## src/rtl/sync_marker_pkg.sv

```systemverilog
// Shared constants and types for the sync-marker serial transmitter.
package sync_marker_pkg;

  localparam int SYNC_W     = 5;
  localparam int SYNC_IDX_W = $clog2(SYNC_W);
  // Bit 0 goes out first, so the line sees 1,1,1,0,0.
  localparam logic [SYNC_W-1:0] SYNC_MARKER = 5'b00111;

  typedef enum logic [1:0] {
    IDLE   = 2'd0,
    SYNC   = 2'd1,
    DATA   = 2'd2,
    PARITY = 2'd3
  } tx_state_t;

  function automatic logic sync_bit(input logic [SYNC_IDX_W-1:0] idx);
    return SYNC_MARKER[idx];
  endfunction

endpackage

```

## src/rtl/sync_marker_fifo.sv

```systemverilog
// Small synchronous first-word-fall-through FIFO; flags are registered from
// the next occupancy so they always agree with count.
module sync_marker_fifo #(
  parameter int DATA_W = 8,
  parameter int DEPTH  = 4
) (
  input  logic                     clk,
  input  logic                     rst_n,
  input  logic                     push,
  input  logic                     pop,
  input  logic [DATA_W-1:0]        din,
  output logic [DATA_W-1:0]        dout,
  output logic [$clog2(DEPTH):0]   count,
  output logic                     full,
  output logic                     half,
  output logic                     empty
);

  localparam int AW = $clog2(DEPTH);
  localparam int CW = AW + 1;

  logic [DATA_W-1:0] mem [DEPTH];
  logic [AW-1:0]     wr_ptr;
  logic [AW-1:0]     rd_ptr;
  logic [CW-1:0]     count_nxt;
  logic              push_ok;
  logic              pop_ok;

  // A push into a full FIFO still lands when a pop frees the slot that cycle.
  assign push_ok = push && (!full || pop);
  assign pop_ok  = pop && !empty;
  assign dout    = mem[rd_ptr];

  always_comb begin
    count_nxt = count;
    if (push_ok && !pop_ok)
      count_nxt = count + 1'b1;
    else if (!push_ok && pop_ok)
      count_nxt = count - 1'b1;
  end

  always_ff @(posedge clk) begin
    if (push_ok)
      mem[wr_ptr] <= din;
  end

  always_ff @(posedge clk or negedge rst_n) begin
    if (!rst_n) begin
      wr_ptr <= '0;
      rd_ptr <= '0;
      count  <= '0;
      full   <= 1'b0;
      half   <= 1'b0;
      empty  <= 1'b1;
    end else begin
      if (push_ok) wr_ptr <= wr_ptr + 1'b1;
      if (pop_ok)  rd_ptr <= rd_ptr + 1'b1;
      count <= count_nxt;
      full  <= (count_nxt == CW'(DEPTH));
      half  <= (count_nxt >= CW'(DEPTH / 2));
      empty <= (count_nxt == '0);
    end
  end

endmodule

```

## src/rtl/sync_marker_tx.sv

```systemverilog
// Framed serial transmitter: 5-bit sync marker then payload LSB first.
// Optional SYNC_MARKER_TX_PARITY_EN appends an even-parity bit to each frame.
module sync_marker_tx
  import sync_marker_pkg::*;
#(
  parameter int DATA_W     = 8,
  parameter int FIFO_DEPTH = 4,
  parameter int OS_RATE    = 16
) (
  input  logic              clk,
  input  logic              rst_n,
  input  logic              en_16_x_baud,
  input  logic [DATA_W-1:0] data_in,
  input  logic              write_buffer,
  output logic              serial_out,
  output logic              buffer_full,
  output logic              buffer_half_full,
  output logic              buffer_empty,
  output logic              tx_busy,
  output logic              overflow
);

  localparam int CW   = $clog2(FIFO_DEPTH) + 1;
  localparam int OS_W = $clog2(OS_RATE);
  localparam int BC_W = $clog2((DATA_W > SYNC_W) ? DATA_W : SYNC_W);

  tx_state_t         state;
  logic [OS_W-1:0]   os_cnt;
  logic [BC_W-1:0]   bit_cnt;
  logic [DATA_W-1:0] shreg;
  logic [DATA_W-1:0] fifo_dout;
  logic [CW-1:0]     fifo_count;
  logic              has_data;
  logic              bit_done;
  logic              frame_end;
  logic              pop;
`ifdef SYNC_MARKER_TX_PARITY_EN
  logic              parity;
`endif

  sync_marker_fifo #(
    .DATA_W (DATA_W),
    .DEPTH  (FIFO_DEPTH)
  ) u_fifo (
    .clk   (clk),
    .rst_n (rst_n),
    .push  (write_buffer),
    .pop   (pop),
    .din   (data_in),
    .dout  (fifo_dout),
    .count (fifo_count),
    .full  (buffer_full),
    .half  (buffer_half_full),
    .empty (buffer_empty)
  );

  assign has_data = (fifo_count != '0);
  assign bit_done = (state != IDLE) && en_16_x_baud && (os_cnt == OS_W'(OS_RATE - 1));
`ifdef SYNC_MARKER_TX_PARITY_EN
  assign frame_end = bit_done && (state == PARITY);
`else
  assign frame_end = bit_done && (state == DATA) && (bit_cnt == BC_W'(DATA_W - 1));
`endif
  // Popping at frame end keeps consecutive frames back to back with no gap.
  assign pop = has_data && ((state == IDLE) || frame_end);

  always_ff @(posedge clk) begin
    if (pop)
      shreg <= fifo_dout;
    else if (bit_done && (state == DATA))
      shreg <= shreg >> 1;
  end

`ifdef SYNC_MARKER_TX_PARITY_EN
  always_ff @(posedge clk) begin
    if (pop)
      parity <= ^fifo_dout;
  end
`endif

  always_ff @(posedge clk or negedge rst_n) begin
    if (!rst_n) begin
      state      <= IDLE;
      os_cnt     <= '0;
      bit_cnt    <= '0;
      serial_out <= 1'b0;
      tx_busy    <= 1'b0;
      overflow   <= 1'b0;
    end else begin
      overflow <= write_buffer && buffer_full && !pop;
      if (pop) begin
        state      <= SYNC;
        bit_cnt    <= '0;
        os_cnt     <= '0;
        tx_busy    <= 1'b1;
        serial_out <= sync_bit('0);
      end else if (frame_end) begin
        state      <= IDLE;
        bit_cnt    <= '0;
        os_cnt     <= '0;
        tx_busy    <= 1'b0;
        serial_out <= 1'b0;
      end else if ((state != IDLE) && en_16_x_baud) begin
        if (!bit_done) begin
          os_cnt <= os_cnt + 1'b1;
        end else begin
          os_cnt <= '0;
          case (state)
            SYNC: begin
              if (bit_cnt == BC_W'(SYNC_W - 1)) begin
                state      <= DATA;
                bit_cnt    <= '0;
                serial_out <= shreg[0];
              end else begin
                bit_cnt    <= bit_cnt + 1'b1;
                serial_out <= sync_bit(SYNC_IDX_W'(bit_cnt + 1'b1));
              end
            end
            DATA: begin
              if (bit_cnt == BC_W'(DATA_W - 1)) begin
`ifdef SYNC_MARKER_TX_PARITY_EN
                state      <= PARITY;
                serial_out <= parity;
`endif
              end else begin
                bit_cnt    <= bit_cnt + 1'b1;
                serial_out <= shreg[1];
              end
            end
            default: ;
          endcase
        end
      end
    end
  end

endmodule

```

## config.mk

```make
export PLATFORM = ihp-sg13g2
export DESIGN_NAME = sync_marker_tx
export DESIGN_NICKNAME = d
export VERILOG_FILES = /design/src/rtl/sync_marker_pkg.sv /design/src/rtl/sync_marker_fifo.sv /design/src/rtl/sync_marker_tx.sv
export SDC_FILE = /design/constraint.sdc
export NUM_CORES = 1
export LEC_CHECK = 0
export ABC_AREA = 1
export BUFFER_PORTS_ARGS = -buffer_cell sg13g2_buf_2
export CAP_MARGIN = 5
export CORE_ASPECT_RATIO = 0.6
export CORE_UTILIZATION = 50
export CTS_CLUSTER_DIAMETER = 200
export DETAILED_ROUTE_END_ITERATION = 7
export GPL_TIMING_DRIVEN = 0
export PLACE_DENSITY = 0.7
export RECOVER_POWER = 100
export SLEW_MARGIN = 25
export SYNTH_ARGS = -nofsm -noshare
export SYNTH_HDL_FRONTEND = slang
export SYNTH_HIERARCHICAL = 1
export SYNTH_SLANG_ARGS = --single-unit
```

## constraint.sdc

```tcl
create_clock -name clk -period 4.1 [get_ports clk]
set_input_delay 0.82 -clock clk [delete_from_list [all_inputs] [get_ports clk]]
set_output_delay 0.82 -clock clk [all_outputs]
set_load 0.03 [all_outputs]
```

## ihp-sg13g2_excerpts/config.mk

```make
# From ihp-sg13g2/config.mk (excerpt)
# The design's config.mk overrides what is set with ?=.
export DONT_USE_CELLS += \
sg13g2_lgcp_1 \
sg13g2_sighold \
sg13g2_slgcp_1 \
sg13g2_dfrbp_2
export IO_PLACER_V ?= Metal2
export IO_PLACER_H ?= Metal3
export CORE_MARGIN ?= 17.5
export PLACE_DENSITY ?= 0.65
export MIN_ROUTING_LAYER    ?= Metal2
export MAX_ROUTING_LAYER    ?= Metal5
```

## ihp-sg13g2_excerpts/tech.lef

```lef
# From ihp-sg13g2/lef/sg13g2_tech.lef (excerpt)
LAYER Metal1
  TYPE ROUTING ;
  DIRECTION HORIZONTAL ;
  PITCH 0.42 ;
  WIDTH 0.16 ;
END Metal1
LAYER Metal2
  TYPE ROUTING ;
  DIRECTION VERTICAL ;
  PITCH 0.48 ;
  WIDTH 0.20 ;
END Metal2
LAYER Metal3
  TYPE ROUTING ;
  DIRECTION HORIZONTAL ;
  PITCH 0.42 ;
  WIDTH 0.20 ;
END Metal3
LAYER Metal4
  TYPE ROUTING ;
  DIRECTION VERTICAL ;
  PITCH 0.48 ;
  WIDTH 0.20 ;
END Metal4
LAYER Metal5
  TYPE ROUTING ;
  DIRECTION HORIZONTAL ;
  PITCH 0.42 ;
  WIDTH 0.20 ;
END Metal5
# From ihp-sg13g2/lef/sg13g2_stdcell.lef (excerpt)
SITE CoreSite
  CLASS CORE ;
  SIZE 0.48 BY 3.78 ;
END CoreSite
```

## ihp-sg13g2_excerpts/setRC.tcl

```tcl
# From ihp-sg13g2/setRC.tcl (excerpt)
# Resistance in kohm and capacitance in pF, per um of wire. Final timing uses extracted values instead.
set_layer_rc -layer Metal2 -resistance 2.53519E-03 -capacitance 1.69121E-04
set_layer_rc -layer Metal3 -resistance 1.54329E-03 -capacitance 1.82832E-04
set_layer_rc -layer Metal4 -resistance 6.31424E-04 -capacitance 1.66454E-04
set_layer_rc -layer Metal5 -resistance 6.84051E-04 -capacitance 8.57431E-05
set_wire_rc -signal -resistance 2.07259E-03 -capacitance 1.73072E-04
set_wire_rc -clock -resistance 2.48603E-03 -capacitance 1.44812E-04
```

## ihp-sg13g2_excerpts/cells.lib

```liberty
/* Parts of the Liberty data used for synthesis and timing (excerpt, values as in the source). It
   holds, for a selection of cell families, the type with the most total area after synthesis of the
   first run. It also covers part of the worst setup path after layout of the first run. Some of
   that path's arcs have their delay table, with only the index points near the path's slews and
   loads. Other cells, attributes and tables are omitted. */
/* ihp-sg13g2/lib/sg13g2_stdcell_typ_1p20V_25C.lib */
library (sg13g2_stdcell_typ_1p20V_25C) {
  delay_model : table_lookup;
  capacitive_load_unit (1,pf);
  leakage_power_unit : "1pW";
  time_unit : "1ns";
  voltage_unit : "1V";
  nom_temperature : 25;
  nom_voltage : 1.2;
  operating_conditions (sg13g2_stdcell_typ_1p20V_25C) {
    process : 1;
    temperature : 25;
    voltage : 1.2;
  }
  lu_table_template (TIMING_DELAY_7x7ds1) {
    variable_1 : input_net_transition;
    variable_2 : total_output_net_capacitance;
  }
  cell (sg13g2_a21oi_1) {
    area : 9.072;
    cell_leakage_power : 114.477;
    pin (Y) {
      direction : "output";
      function : "!((A1*A2)+B1)";
      max_capacitance : 0.3;
      timing () {
        related_pin : "A1";
        timing_sense : negative_unate;
        timing_type : combinational;
        cell_rise (TIMING_DELAY_7x7ds1) {
          index_1 ("0.0186, 0.0966, 0.174, 0.3294");
          index_2 ("0.001, 0.0234, 0.039");
          values ( \
            "0.0469102, 0.178703, 0.268736", \
            "0.0726478, 0.211162, 0.301619", \
            "0.0867366, 0.238452, 0.33006", \
            "0.104241, 0.286579, 0.384197" \
          );
        }
      }
    }
    pin (A1) {
      direction : "input";
      capacitance : 0.00301392;
    }
    pin (A2) {
      direction : "input";
      capacitance : 0.00304949;
    }
    pin (B1) {
      direction : "input";
      capacitance : 0.00287829;
    }
  }
  cell (sg13g2_buf_1) {
    area : 7.2576;
    pin (X) {
      direction : "output";
      function : "A";
      max_capacitance : 0.3;
      timing () {
        related_pin : "A";
        timing_sense : positive_unate;
        timing_type : combinational;
        cell_fall (TIMING_DELAY_7x7ds1) {
          index_1 ("0.0186, 0.0966, 0.174");
          index_2 ("0.001, 0.0234, 0.039, 0.0648, 0.108");
          values ( \
            "0.0526983, 0.107891, 0.142774, 0.200168, 0.296146", \
            "0.0854813, 0.142136, 0.177085, 0.234525, 0.330515", \
            "0.105421, 0.163464, 0.198522, 0.256115, 0.352066" \
          );
        }
      }
    }
    pin (A) {
      direction : "input";
      capacitance : 0.00226339;
    }
  }
  cell (sg13g2_dfrbpq_1) {
    area : 48.9888;
    cell_leakage_power : 510.516;
    pin (Q) {
      direction : "output";
      function : "IQ";
      max_capacitance : 0.3;
    }
    pin (CLK) {
      direction : "input";
      capacitance : 0.00276968;
    }
    pin (D) {
      direction : "input";
      capacitance : 0.00141962;
    }
    pin (RESET_B) {
      direction : "input";
      capacitance : 0.00508666;
    }
    ff (IQ,IQN) {
      clear : "RESET_B'";
      clocked_on : "CLK";
      next_state : "D";
    }
  }
  cell (sg13g2_nand2_1) {
    area : 7.2576;
    cell_leakage_power : 81.2456;
    pin (Y) {
      direction : "output";
      function : "!(A*B)";
      max_capacitance : 0.3;
    }
    pin (A) {
      direction : "input";
      capacitance : 0.00288593;
    }
    pin (B) {
      direction : "input";
      capacitance : 0.00297812;
    }
  }
  cell (sg13g2_nand3_1) {
    area : 9.072;
    pin (Y) {
      direction : "output";
      function : "!(A*B*C)";
      max_capacitance : 0.3;
      timing () {
        related_pin : "A";
        timing_sense : negative_unate;
        timing_type : combinational;
        cell_fall (TIMING_DELAY_7x7ds1) {
          index_1 ("0.174, 0.3294");
          index_2 ("0.001, 0.0234");
          values ( \
            "0.0856332, 0.252329", \
            "0.108146, 0.311207" \
          );
        }
      }
    }
    pin (A) {
      direction : "input";
      capacitance : 0.00287977;
    }
    pin (B) {
      direction : "input";
      capacitance : 0.00300949;
    }
    pin (C) {
      direction : "input";
      capacitance : 0.00297917;
    }
  }
  cell (sg13g2_o21ai_1) {
    area : 9.072;
    cell_leakage_power : 126.64;
    pin (Y) {
      direction : "output";
      function : "!((A1+A2)*B1)";
      max_capacitance : 0.3;
      timing () {
        related_pin : "A2";
        timing_sense : negative_unate;
        timing_type : combinational;
        cell_rise (TIMING_DELAY_7x7ds1) {
          index_1 ("0.0966, 0.174, 0.3294");
          index_2 ("0.001, 0.0234");
          values ( \
            "0.0878974, 0.251992", \
            "0.108542, 0.286795", \
            "0.138326, 0.351492" \
          );
        }
      }
    }
    pin (A1) {
      direction : "input";
      capacitance : 0.00337155;
    }
    pin (A2) {
      direction : "input";
      capacitance : 0.0033406;
    }
    pin (B1) {
      direction : "input";
      capacitance : 0.00320963;
    }
  }
}
```

# Word level (Yosys, flattened, before mapping)
# Memories as Yosys holds them, arrays and structs flattened.
# Cells that the tools add are included.
# word_totals
mem_bits_ro,8
reg_bits,30
output_inout_bits,6
latch_bits,0
word_cells,94
mem_count,2
ramBits,32
# op_classes
n_div,0
reduce_logical,31
n_shift,0
add_sub_neg,6
n_mul,0
eq_ne,7
n_mux,33
order_cmp,2
n_bitwise,0
# mem_list
memory,depth,word_bits,read_ports,rd_ports_with_merged_regs,write_ports,line_no,text
u_fifo.mem,4,8,1,0,1,sync_marker_fifo.sv:22,logic [DATA_W-1:0] mem [DEPTH];
(no name shown),8,1,1,0,0,sync_marker_pkg.sv:17,return SYNC_MARKER[idx];
# op_table
operator,count
3-bit 2-to-1 mux,8
4-bit 2-to-1 mux,4
8-bit 2-to-1 mux,2
3-bit nonzero test,5
2-bit 2-to-1 mux,6
1-bit logical AND,11
1-bit 2-to-1 mux,11
"3-bit == test, second input constant",3
4-bit AND reduction,2
"3-bit by 1-bit adder with 3-bit output, second input constant",2
3-bit case mux with 2 select lines,1
2-bit nonzero test,3
1-bit zero test,5
"2-bit by 1-bit adder with 2-bit output, second input constant",2
"4-bit by 1-bit adder with 4-bit output, second input constant",1
"4-bit == test, second input constant",1
"3-bit by 4-bit less-than comparator with 1-bit output, second input constant",1
"4-bit inequality test, second input constant",1
4-bit nonzero test,1
"3-bit by 2-bit greater-or-equal comparator with 1-bit output, second input constant",1
3-bit zero test,1
"3-bit by 1-bit subtractor with 3-bit output, second input constant",1
"2-bit by 1-bit == test with 1-bit output, second input constant",1
"2-bit == test, second input constant",1
other kinds (3),4

# Longest topological paths before layout
# Gate-level depths: netlist of the first run.
# depth
word_depth,14
depth_mapped,13

# Modules after synthesis
# Netlist of the first run, hierarchy kept.
# by_module_without_submodules
mod,area_each_um2,n_inst,cells_each,seq_area_each_um2
sync_marker_fifo,3545.0,1,218,2057.5
sync_marker_tx,2041.1,1,140,979.8

# Worst setup path before layout of the first run
# OpenSTA, ideal clock, no wires.
# synth_path
path_kind,input to register
startpoint,input en_16_x_baud
endpoint,register u_fifo.full
setup_time_ns,0.119
path_slack_ns,2.085
cell_stages,11
t_arrival_ns,1.896
t_required_ns,3.981
cell_sequence,nor2b_2 nand4_1 a21oi_2 nand2_2 inv_2 nand3_1 nand2_2 nand2_1 nand2_1 nand2_1 nor2_2
# synth_via
elab_chain_cells,13
# synth_rtl
item,line_no,text
from (decl),sync_marker_tx.sv:12,"input logic en_16_x_baud,"
1-bit logical AND * (2 in series),sync_marker_tx.sv:58,assign bit_done = (state != IDLE) && en_16_x_baud && (os_cnt == OS_W'(OS_RATE - 1));
1-bit logical AND * (2 in series),sync_marker_tx.sv:62,assign frame_end = bit_done && (state == DATA) && (bit_cnt == BC_W'(DATA_W - 1));
1-bit logical OR *,sync_marker_tx.sv:65,assign pop = has_data && ((state == IDLE) || frame_end);
1-bit logical AND *,sync_marker_tx.sv:65,
net pop,sync_marker_tx.sv:36,logic pop;
1-bit logical OR,sync_marker_fifo.sv:30,assign push_ok = push && (!full || pop);
1-bit logical AND,sync_marker_fifo.sv:30,
1-bit zero test,sync_marker_fifo.sv:38,else if (!push_ok && pop_ok)
1-bit logical AND,sync_marker_fifo.sv:38,
3-bit 2-to-1 mux,sync_marker_fifo.sv:38,
3-bit 2-to-1 mux *,sync_marker_fifo.sv:36,if (push_ok && !pop_ok)
3-bit == test *,sync_marker_fifo.sv:59,full <= (count_nxt == CW'(DEPTH));
to (signal assigned),sync_marker_fifo.sv:59,
to (decl),sync_marker_fifo.sv:14,"output logic full,"
# Mark *: on every way through the listed nets, which the timed path passes. The rest lies on a longest branch.
# A chain may end at the register's enable or synchronous reset.

# Worst setup path in the final report of the first run
# layout_path
startpoint,input en_16_x_baud
endpoint,memory u_fifo.mem[1][0]
# layout_via
elab_chain_cells,10
# layout_rtl
item,line_no,text
1-bit logical AND (2 in series),sync_marker_tx.sv:58,
1-bit logical AND (2 in series),sync_marker_tx.sv:62,
1-bit logical OR,sync_marker_tx.sv:65,
1-bit logical AND,sync_marker_tx.sv:65,
net pop,sync_marker_tx.sv:36,
1-bit logical OR,sync_marker_fifo.sv:30,
1-bit logical AND,sync_marker_fifo.sv:30,
1-bit 2-to-1 mux,sync_marker_fifo.sv:43,if (push_ok)
1-bit 2-to-1 mux (implied by the code),sync_marker_fifo.sv:44,mem[wr_ptr] <= din;
to (decl),sync_marker_fifo.sv:22,
# The timed path passes the listed nets, and every way through them passes these cells.

# The excerpt's cells in the synthesized netlist of the first run
# synth_cells_by_type
cell_type,count,area_um2
dfrbpq_1,62,3037.3
nand2_1,94,682.2
o21ai_1,35,317.5
a21oi_1,26,235.9
nand3_1,20,181.4
buf_1,2,14.5
types not in the excerpt (25),119,1117.3
total,358,5586.2

# Worst setup path after layout of the first run, arc by arc
# Loads are pin plus wire capacitance. Wire resistance can move a delay away from a plain table lookup.
# layout_path_start
path_kind,input to register
input_arrival_ns,0.8200
# layout_path_arcs
cell_type,arc,edge_in_out,wire_delay_in_ns,in_slew_ns,fanout,output_load_pF,arc_delay_ns,t_out_ns
buf_2,A->X,rise->rise,0.0000,0.0001,1,0.0038,0.0515,0.8715
nor2b_1,B_N->Y,rise->rise,0.0000,0.0192,4,0.0153,0.1559,1.0274
nand4_1,B->Y,rise->fall,0.0002,0.1439,4,0.0191,0.2633,1.2909
a21oi_1,A1->Y,fall->rise,0.0002,0.2425,2,0.0123,0.1776,1.4686
buf_1,A->X,rise->rise,0.0002,0.1378,8,0.0452,0.2213,1.6900
inv_1,A->Y,rise->fall,0.0009,0.1893,2,0.0090,0.0890,1.7800
a21oi_1,A1->Y,fall->rise,0.0001,0.0632,6,0.0237,0.1987,1.9788
nand3_1,A->Y,rise->fall,0.0001,0.2151,1,0.0049,0.1223,2.1012
buf_1,A->X,fall->fall,0.0001,0.0940,8,0.0535,0.2067,2.3080
buf_1,A->X,fall->fall,0.0023,0.1701,3,0.0182,0.1489,2.4592
buf_1,A->X,fall->fall,0.0001,0.0673,8,0.0525,0.1935,2.6528
o21ai_1,A2->Y,fall->rise,0.0014,0.1666,1,0.0037,0.1278,2.7820
# layout_path_end
t_arrival_ns,2.7820
t_required_ns,4.2948
path_slack_ns,1.5128

==> results.md, run 1 <==
* Root buf cell: buf_4
* Top cell type's share of synthesized area at 54.4%
* Clock Skews at 0.00224 ns
* IO Count at 18
* Drt initial violations at 170
* Worst Max-Slew Pin Slew at 0.320 ns
* Sequential Power Share at 55.3%
* Via count at 2491
* Switch Pwr at 0.600 mW
* Cells after Synth at 358
* Initial Util at 51.8%
* Crit path DAT at 2.78 ns
* Post-DP HPWL at 7380 um
* Rel. slew slack at 87.2%
* Antenna violations before repair at 0
* # DRC at 0
* Setup bufs post-CTS at 0
* Fin crit share at 63.1%
* Tapcells at 0
* Maximum achievable frequency at 387 MHz
* Status: complete, but fails checks
* Pwr Density at 350 nW/um^2
* Synth area leaders: dfrbpq_1 54%, nand2_1 12%, o21ai_1 5.7%, a21oi_1 4.2%, inv_1 3.3%
* Clock Latency Late Sink at 0.33 ns
* Layout cell share with drive strength beyond 1 at 9.62%
* Fillcell total at 589
* Sequential fraction of the synthesis area at 54.4%
* Synthesized flop and latch total at 62
* Max VDD drop at 4.10 mV
* Clk slew on worst S/H paths at 0.03 ns
* Max-Cap Viols at 0
* Vias per Instance at 5.57
* DR WL Metal3 at 4990 um
* Largest net degree at the start of global routing at 17
* CTS tree: done
* GPL Wtd Cong at 0.465
* Core Rows at 21
* Nets at 459
* Critical path required time at 4.29 ns
* Area leader, netlist: dfrbpq_1
* Antenna cells at 0
* First-pass GRT wire length at 15600 um
* HP Class: reg -> reg
* Placed inst area at 6130 um^2
* Detailed Routing Iterations Pass 1 at 4
* Static Leakage at 304 nW
* CTS buffer count at 17
* Critical path class: in -> reg
* Die H at 117 um
* Multi-input logic area at 2130 um^2
* Max H-tree Level at 4
* IO buf count at 17
* Endpoint type of the worst setup path: register
* Max-fanout violation count at 1
* Ys Warns at 4
* Combinational share of power at 24.1%
* Core region area at 10800 um^2
* Metal4 WL at 157 um
* Setup_tns at 0 ns
* Total track usage at 7.06%
* Worst setup SP type: primary input
* Final setup fails at 0
* Wl on Metal2 at 4500 um
* Final Hold Fails at 0
* Cts hold-fix bufs at 0
* Routed len/inst at 21.6 um
* Synth unique cells at 31
* Die ar. at 20000 um^2
* Synthesis-to-finish area growth at 14.9%
* Switch share at 26.7%
* Failing checks: max-fanout violations
* Number of global-route vias before repair at 2614
* Pint at 1.64 mW
* Clock Tree Buf Depth at 2
* Routed WL at 9650 um
* Die width at 171 um
* Final min period at 2.59 ns
* FF+latch area at 3040 um^2
* Clk pwr share at 20.6%
* Post-CTS resize count at 0
* CTS Sinks at 62
* Netlist Area Pre-Place at 5590 um^2
* Synth Area per Inst at 15.6 um^2
* Fin. max-slew vios at 0
* Post-route cell area at 6420 um^2
* Post-DRT Antenna Nets at 0
* Crit-path max FO at 8
* Grt total ovfl at 0
* RSZ-0062 raised after global routing: no
cell families (layout without fill, tap and decap cells):
family | Yosys count | after routing | share of synthesized area, %
mux | 2 | 2 | 0.715
simple gates | 160 | 160 | 23.6
buf+inv | 51 | 102 | 6.66
other cells | 2 | 40 | 0.260
flops | 62 | 62 | 54.4
compound gates | 75 | 75 | 12.9
xor+xnor | 6 | 6 | 1.56
stage by stage:
stage               util [%]  instances  total power [mW]  worst slack (ns)  hold WS (ns)
floorplan                  -        396              1.63              2.08         0.268
global placement        55.8        413              1.77              1.75         0.279
detailed placement      56.8        428              1.81              1.50         0.281
CTS                     60.5        447              2.28              1.84         0.291
global route            59.5        447              2.37              1.33         0.297
finish                  59.5        447              2.24              1.51         0.289
registers in the layout (all words and copies together) (netlist names):
register and count:
serial_out 1, u_fifo/count 3, state 2, bit_cnt 3
u_fifo/empty 1, tx_busy 1, overflow 1, shreg 8
u_fifo/wr_ptr 2, u_fifo/mem 32, u_fifo/full 1, os_cnt 4
u_fifo/half 1, u_fifo/rd_ptr 2
critical path: stages:
cell	delay, ns
buf_2	0.05
nor2b_1	0.16
nand4_1	0.26
a21oi_1	0.18
buf_1	0.22
inv_1	0.09
a21oi_1	0.20
nand3_1	0.12
buf_1	0.21
buf_1	0.15
buf_1	0.19
o21ai_1	0.13
layer usage:
| layer | track usage (%) | part of all wire, % | vias to the layer above |
|---|---|---|---|
| Metal4 | 0 | 1.6 | 0 |
| Metal3 | 13.8 | 52 | 39 |
| Metal5 | 0 | 0 | - |
| Metal1 | - | - | 1356 |
| Metal2 | 14.4 | 47 | 1096 |
layout make-up:
cell class              count  share of cell area [%]
multi-input cells         243                    33.1
clock buffers              17                    6.11
repair buffers             32                    3.93
tie cells                  40                    4.52
plain buffers              14                    1.64
clock inverters             2                   0.170
flip-flops and latches     62                    47.3
inverters                  37                    3.17
power groups by stage:
stage	combinational, mW	clock [mW]	sequential, mW
floorplan	0.398	0	1.23
global placement	0.525	0	1.24
detailed placement	0.563	0	1.25
CTS	0.564	0.470	1.24
global route	0.616	0.500	1.26
finish	0.541	0.462	1.24
cell usage after synthesis:
cell type,n
xor2_1,1
a21o_1,1
nor3_2,1
mux2_2,2
nand2b_1,4
nor2b_2,1
o21ai_1,35
inv_2,3
a22oi_1,10
buf_8,1
nand2_1,94
a221oi_1,1
nor2_2,4
nand4_1,4
buf_1,2
a21oi_2,2
nor2b_1,4
nor3_1,1
nand3_1,20
dfrbpq_1,62
nand2_2,10
a21oi_1,26
buf_4,5
inv_1,34
nand3b_1,2
buf_2,6
nor2_1,13
nand2b_2,1
and3_1,1
tiehi,2
xnor2_1,5
worst paths after layout:
path	depth (start not counted)	end	slack, ns	from
worst max-delay path	12	u_fifo/mem[1][0]	1.51	en_16_x_baud
worst min-delay path	2	u_fifo/mem[0][7]	0.29	u_fifo/mem[0][7]
worst max register to register	12	u_fifo/mem[1][0]	1.74	state[0]
worst min register to register	2	u_fifo/mem[0][7]	0.29	u_fifo/mem[0][7]
max in group asynchronous	4	u_fifo/count[0]	2.64	rst_n
min in group asynchronous	2	tx_busy	0.90	rst_n
cell usage in the layout, fill, tap and decap left out:
cell type	count
nand3b_1	2
buf_1	33
a21oi_1	28
nor2_1	13
inv_1	38
a22oi_1	10
nand2_2	4
nor3_2	1
tiehi	40
inv_2	1
mux2_2	2
xor2_1	1
buf_2	13
nor3_1	1
xnor2_1	5
nand2b_1	4
nand4_1	4
a221oi_1	1
nand3_1	20
and3_1	1
buf_4	1
buf_8	16
a21o_1	1
nor2b_1	5
nand2b_2	1
o21ai_1	35
dfrbpq_1	62
nor2_2	4
nand2_1	100
(Power assumes the default switching activity.)
==> run 2: changes to the inputs <==
Clock period 4.1 ns to 2.6 ns, I/O delays scaled along.
==> results.md, run 2 (synthesis gave the netlist of run 1 again) <==
* Status: complete, but fails checks
* Failing checks: max-fanout violations
* Root buf cell: buf_4
* Number of global-route vias before repair at 2614
* Fillcell total at 583
* Pwr Density at 550 nW/um^2
* Core region area at 10800 um^2
* Most flop-heavy register: u_fifo/mem
* Grt total ovfl at 0
* DR WL Metal3 at 5060 um
* Nets at 459
* Post-DRT Antenna Nets at 0
* # DRC at 0
* Crit-path slowest cell: nand4_1
* Static Leakage at 303 nW
* Max-fanout violation count at 1
* Crit Reg-Reg Startpoint: bit_cnt[0]
* Cts hold-fix bufs at 0
* CTS Sinks at 62
* IO Count at 18
* Registers with the most flip-flops: u_fifo/mem (32), shreg (8), os_cnt (4)
* Worst setup SP type: register
* Reg-to-Reg End: u_fifo/mem[3][1]
* Clock Skews at 0.00279 ns
* Clk slew on worst S/H paths at 0.03 ns
* Rel. slew slack at 87.2%
* Vias per Instance at 5.54
* Initial Util at 51.8%
* Hold_sp: u_fifo/mem[0][7]
* Drt initial violations at 152
* Crit-path max FO at 8
* GPL Wtd Cong at 0.465
* Tapcells at 0
* Maximum achievable frequency at 456 MHz
* Die ar. at 20000 um^2
* Crit path DAT at 2.39 ns
* WHS Path Cells at 2
* RSZ-0062 raised after global routing: no
* CTS tree: done
* Clock Tree Buf Depth at 2
* FF-to-FF setup slack at 0.41 ns
* CTS buffer count at 17
* HP Class: reg -> reg
* Critical path required time at 2.79 ns
* Antenna cells at 0
* Max-Cap Viols at 0
* Hold endpoint: u_fifo/mem[0][7]
* IO buf count at 17
* Critical path class: reg -> reg
* Via count at 2478
* Final min period at 2.19 ns
* Worst Max-Slew Pin Slew at 0.320 ns
* Die H at 117 um
* Max VDD drop at 5.48 mV
* DP Cell Count at 428
* Top sig layer: Metal4
* Detailed Routing Iterations Pass 1 at 4
* R2R depth at 12
* Post-DP HPWL at 7380 um
* Antenna violations before repair at 0
* Die width at 171 um
* CP dominant cell by count: buf_1
* Fin crit share at 84.4%
* First-pass GRT wire length at 15600 um
* Metal4 WL at 165 um
* Setup bufs post-CTS at 0
* Endpoint type of the worst setup path: register
* Clock Latency Late Sink at 0.33 ns
* Setup_tns at 0 ns
* Routed WL at 9710 um
* Wl on Metal2 at 4490 um
* Largest register FFs at 32
* Fin cells at 447
* Fin. max-slew vios at 0
* Largest stage delay, worst path at 0.27 ns
* Critical Path, Cell by Cell: nand2_1 > nor2_1 > nand4_1 > a21oi_1 > buf_1 > inv_1 > a21oi_2 > nand3_1 > buf_1 > buf_4 > buf_1 > o21ai_1
* Final Hold Fails at 0
* Max H-tree Level at 4
* Post-CTS resize count at 0
* Most frequent cells in the layout: 101 x nand2_1, 62 x dfrbpq_1, 40 x tiehi
* Post-layout util at 59.9%
* Synthesis-to-finish area growth at 15.5%
* Core Rows at 21
* Routed len/inst at 21.7 um
* Layout cell share with drive strength beyond 1 at 10.7%
* Total track usage at 7.06%
* Largest net degree at the start of global routing at 17
* Final setup fails at 0
* Commonest non-fill, non-tap cell in the layout: nand2_1
run 2: layout make-up:
class | count | area (um^2) | area share (%)
clock buffer | 17 | 392 | 6.07
inverter | 37 | 203 | 3.15
timing repair buffer | 32 | 252 | 3.91
buffer | 14 | 143 | 2.22
tie | 40 | 290 | 4.50
multi-input combinational | 243 | 2120 | 32.9
clock inverter | 2 | 10.9 | 0.169
sequential | 62 | 3040 | 47.1
run 2: worst max-delay path by stage:
stage | endpoint | start | slack (ns)
6_report | u_fifo/mem[3][1] | bit_cnt[0] | 0.41
5_1_grt | u_fifo/mem[3][0] | bit_cnt[1] | 0.18
4_1_cts | u_fifo/mem[0][0] | bit_cnt[1] | 0.56
3_5_place_dp | u_fifo/mem[0][0] | en_16_x_baud | 0.30
3_3_place_gp | u_fifo/mem[0][7] | en_16_x_baud | 0.55
2_1_floorplan | u_fifo/full | en_16_x_baud | 0.88
run 2: critical path, delay by kind of cell (launching register included):
family,cells,cell delay [ns]
buffers and inverters,5,0.78
AOI/OAI and AO/OA,3,0.44
and+or+nand+nor,4,0.61
DFF,1,0.22
run 2: where the power goes:
part           switching, mW  internal (mW)
Combinational          0.537          0.329
Clock                  0.265          0.465
Sequential             0.143           1.81
run 2: metal layers:
| layer | up-vias | track usage, % |
|---|---|---|
| Metal1 | 1355 | - |
| Metal2 | 1089 | 14.4 |
| Metal3 | 34 | 13.8 |
| Metal4 | 0 | 0 |
| Metal5 | - | 0 |
run 2: through the flow:
stage	hold slack (ns)	total power, mW	area [um^2]	worst slack, ns
finish	0.289	3.55	6450	0.405
global placement	0.279	2.79	6020	0.553
detailed placement	0.281	2.85	6130	0.299
CTS	0.291	3.59	6530	0.562
global route	0.297	3.75	6450	0.181
floorplan	0.268	2.57	5860	0.885
==> run 3: changes to the inputs <==
Clock period 2.6 ns to 2.17 ns, I/O delays scaled along.
==> results.md, run 3 (synthesis gave the netlist of run 1 again) <==
* Failing checks: max-fanout violations
* RSZ-0062 raised after global routing: no
* Fillcell total at 579
* Max VDD drop at 6.56 mV
* GPL Wtd Cong at 0.465
* Largest stage delay, worst path at 0.27 ns
* # DRC at 0
* Rel. slew slack at 87.5%
* Clock Latency Late Sink at 0.33 ns
* Commonest non-fill, non-tap cell in the layout: nand2_1
* Nets at 460
* Number of global-route vias before repair at 2614
* Core region area at 10800 um^2
* Antenna cells at 0
* FF+latch area at 3040 um^2
* Worst setup SP type: register
* Registers with the most flip-flops: u_fifo/mem (32), shreg (8), os_cnt (4)
* Clk slew on worst S/H paths at 0.03 ns
* Die ar. at 20000 um^2
* CTS Sinks at 62
* Most frequent cells in the layout: 100 x nand2_1, 62 x dfrbpq_1, 40 x tiehi
* Final min period at 1.99 ns
* Routed len/inst at 21.7 um
* Max H-tree Level at 4
* Layout cell share with drive strength beyond 1 at 12.1%
* Static Leakage at 302 nW
* Grt total ovfl at 0
* Max-Cap Viols at 0
* Total track usage at 7.06%
* IO buf count at 17
* Cell family with most CP delay: buffers and inverters
* Root buf cell: buf_4
* Critical path required time at 2.36 ns
* Die width at 171 um
* Via count at 2494
* Final setup fails at 0
* Multi-input logic area at 2140 um^2
* IO Count at 18
* Die H at 117 um
* Wl on Metal2 at 4480 um
* Worst Max-Slew Pin Slew at 0.313 ns
* Endpoint type of the worst setup path: register
* Status: complete, but fails checks
* Metal4 WL at 172 um
* Pwr Density at 658 nW/um^2
* Maximum achievable frequency at 502 MHz
* DR WL Metal3 at 5080 um
* Core Rows at 21
* Cts hold-fix bufs at 0
* First-pass GRT wire length at 15600 um
* Clock Skews at 0.00282 ns
* Placed inst area at 6130 um^2
* Detailed Routing Iterations Pass 1 at 4
* Post-DP HPWL at 7380 um
* Max-fanout violation count at 1
* Crit-path max FO at 8
* Final Hold Fails at 0
* Post-route cell area at 6480 um^2
* Critical Path, Cell by Cell: nor2_2 > nor2b_2 > nand4_1 > a21oi_2 > buf_2 > inv_2 > a21oi_2 > nand3_1 > buf_1 > buf_4 > buf_1 > o21ai_1
* Most flop-heavy register: u_fifo/mem
* Routed WL at 9730 um
* Largest register FFs at 32
* DP Cell Count at 428
* Vias per Instance at 5.57
* Antenna violations before repair at 0
* Fin. max-slew vios at 0
* CTS buffer count at 17
* Synthesis-to-finish area growth at 16.0%
* Post-DRT Antenna Nets at 0
* Crit-path slowest cell: nand4_1
* CTS tree: done
* Tapcells at 0
* Setup_tns at 0 ns
* Largest net degree at the start of global routing at 17
* Crit path DAT at 2.19 ns
* FF-to-FF setup slack at 0.18 ns
* Critical path class: reg -> reg
* Drt initial violations at 159
* Clock Tree Buf Depth at 2
* HP Class: reg -> reg
* Fin crit share at 91.8%
* Fin cells at 448
* Initial Util at 51.8%
* Worst Path Buf+Inv at 5
-- run 3: changes by cell type in the layout (fill, tap and decap cells not counted), sizes merged --
cell  delta
buf      +1
-- run 3: what timing repair did --
item                                    4_1_cts  5_1_grt
endpoints found under the setup margin        0       23
setup buffers                                 0        1
resized for setup                             0        1
-- run 3: stage by stage --
stage          util, %  total power, mW  hold slack [ns]  worst slack, ns
3_5_place_dp      56.8             3.42            0.281          -0.0455
2_1_floorplan        -             3.08            0.268            0.541
5_1_grt           60.1             4.51            0.285           0.0233
6_report          60.1             4.26            0.289            0.178
4_1_cts           60.5             4.30            0.291            0.132
3_3_place_gp      55.8             3.34            0.279            0.209
-- run 3: path summary, 6_finish.rpt --
path,cells after the start,endpoint,from
setup reg to reg,12,u_fifo/mem[3][5],state[0]
hold reg to reg,2,u_fifo/mem[0][7],u_fifo/mem[0][7]
hold / removal,2,u_fifo/mem[0][7],u_fifo/mem[0][7]
max in group asynchronous,4,u_fifo/count[0],rst_n
min in group asynchronous,2,tx_busy,rst_n
setup / recovery,12,u_fifo/mem[3][5],state[0]
-- run 3: cell type report --
class                   count  area share, %
tie cells                  40           4.48
clock buffers              17           6.05
clock inverters             2          0.168
repair buffers             33           4.03
multi-input cells         243           33.0
plain buffers              14           2.21
flip-flops and latches     62           46.9
inverters                  37           3.16
-- run 3: power breakdown --
group          internal, mW  switching [mW]
Sequential             2.17           0.174
Combinational         0.397           0.649
Clock                 0.557           0.318
-- run 3: per-layer routing --
layer   part of all wire, %  track usage [%]  vias up
Metal5                    0                0        -
Metal2                   46             14.4     1101
Metal1                    -                -     1358
Metal4                  1.8                0        0
Metal3                   52             13.8       35
-- run 3: worst register-to-register path: stages (launching register included) --
cell	delay [ns]
dfrbpq_1	0.24
nor2_2	0.10
nor2b_2	0.09
nand4_1	0.27
a21oi_2	0.13
buf_2	0.17
inv_2	0.06
a21oi_2	0.12
nand3_1	0.09
buf_1	0.17
buf_4	0.12
buf_1	0.17
o21ai_1	0.13
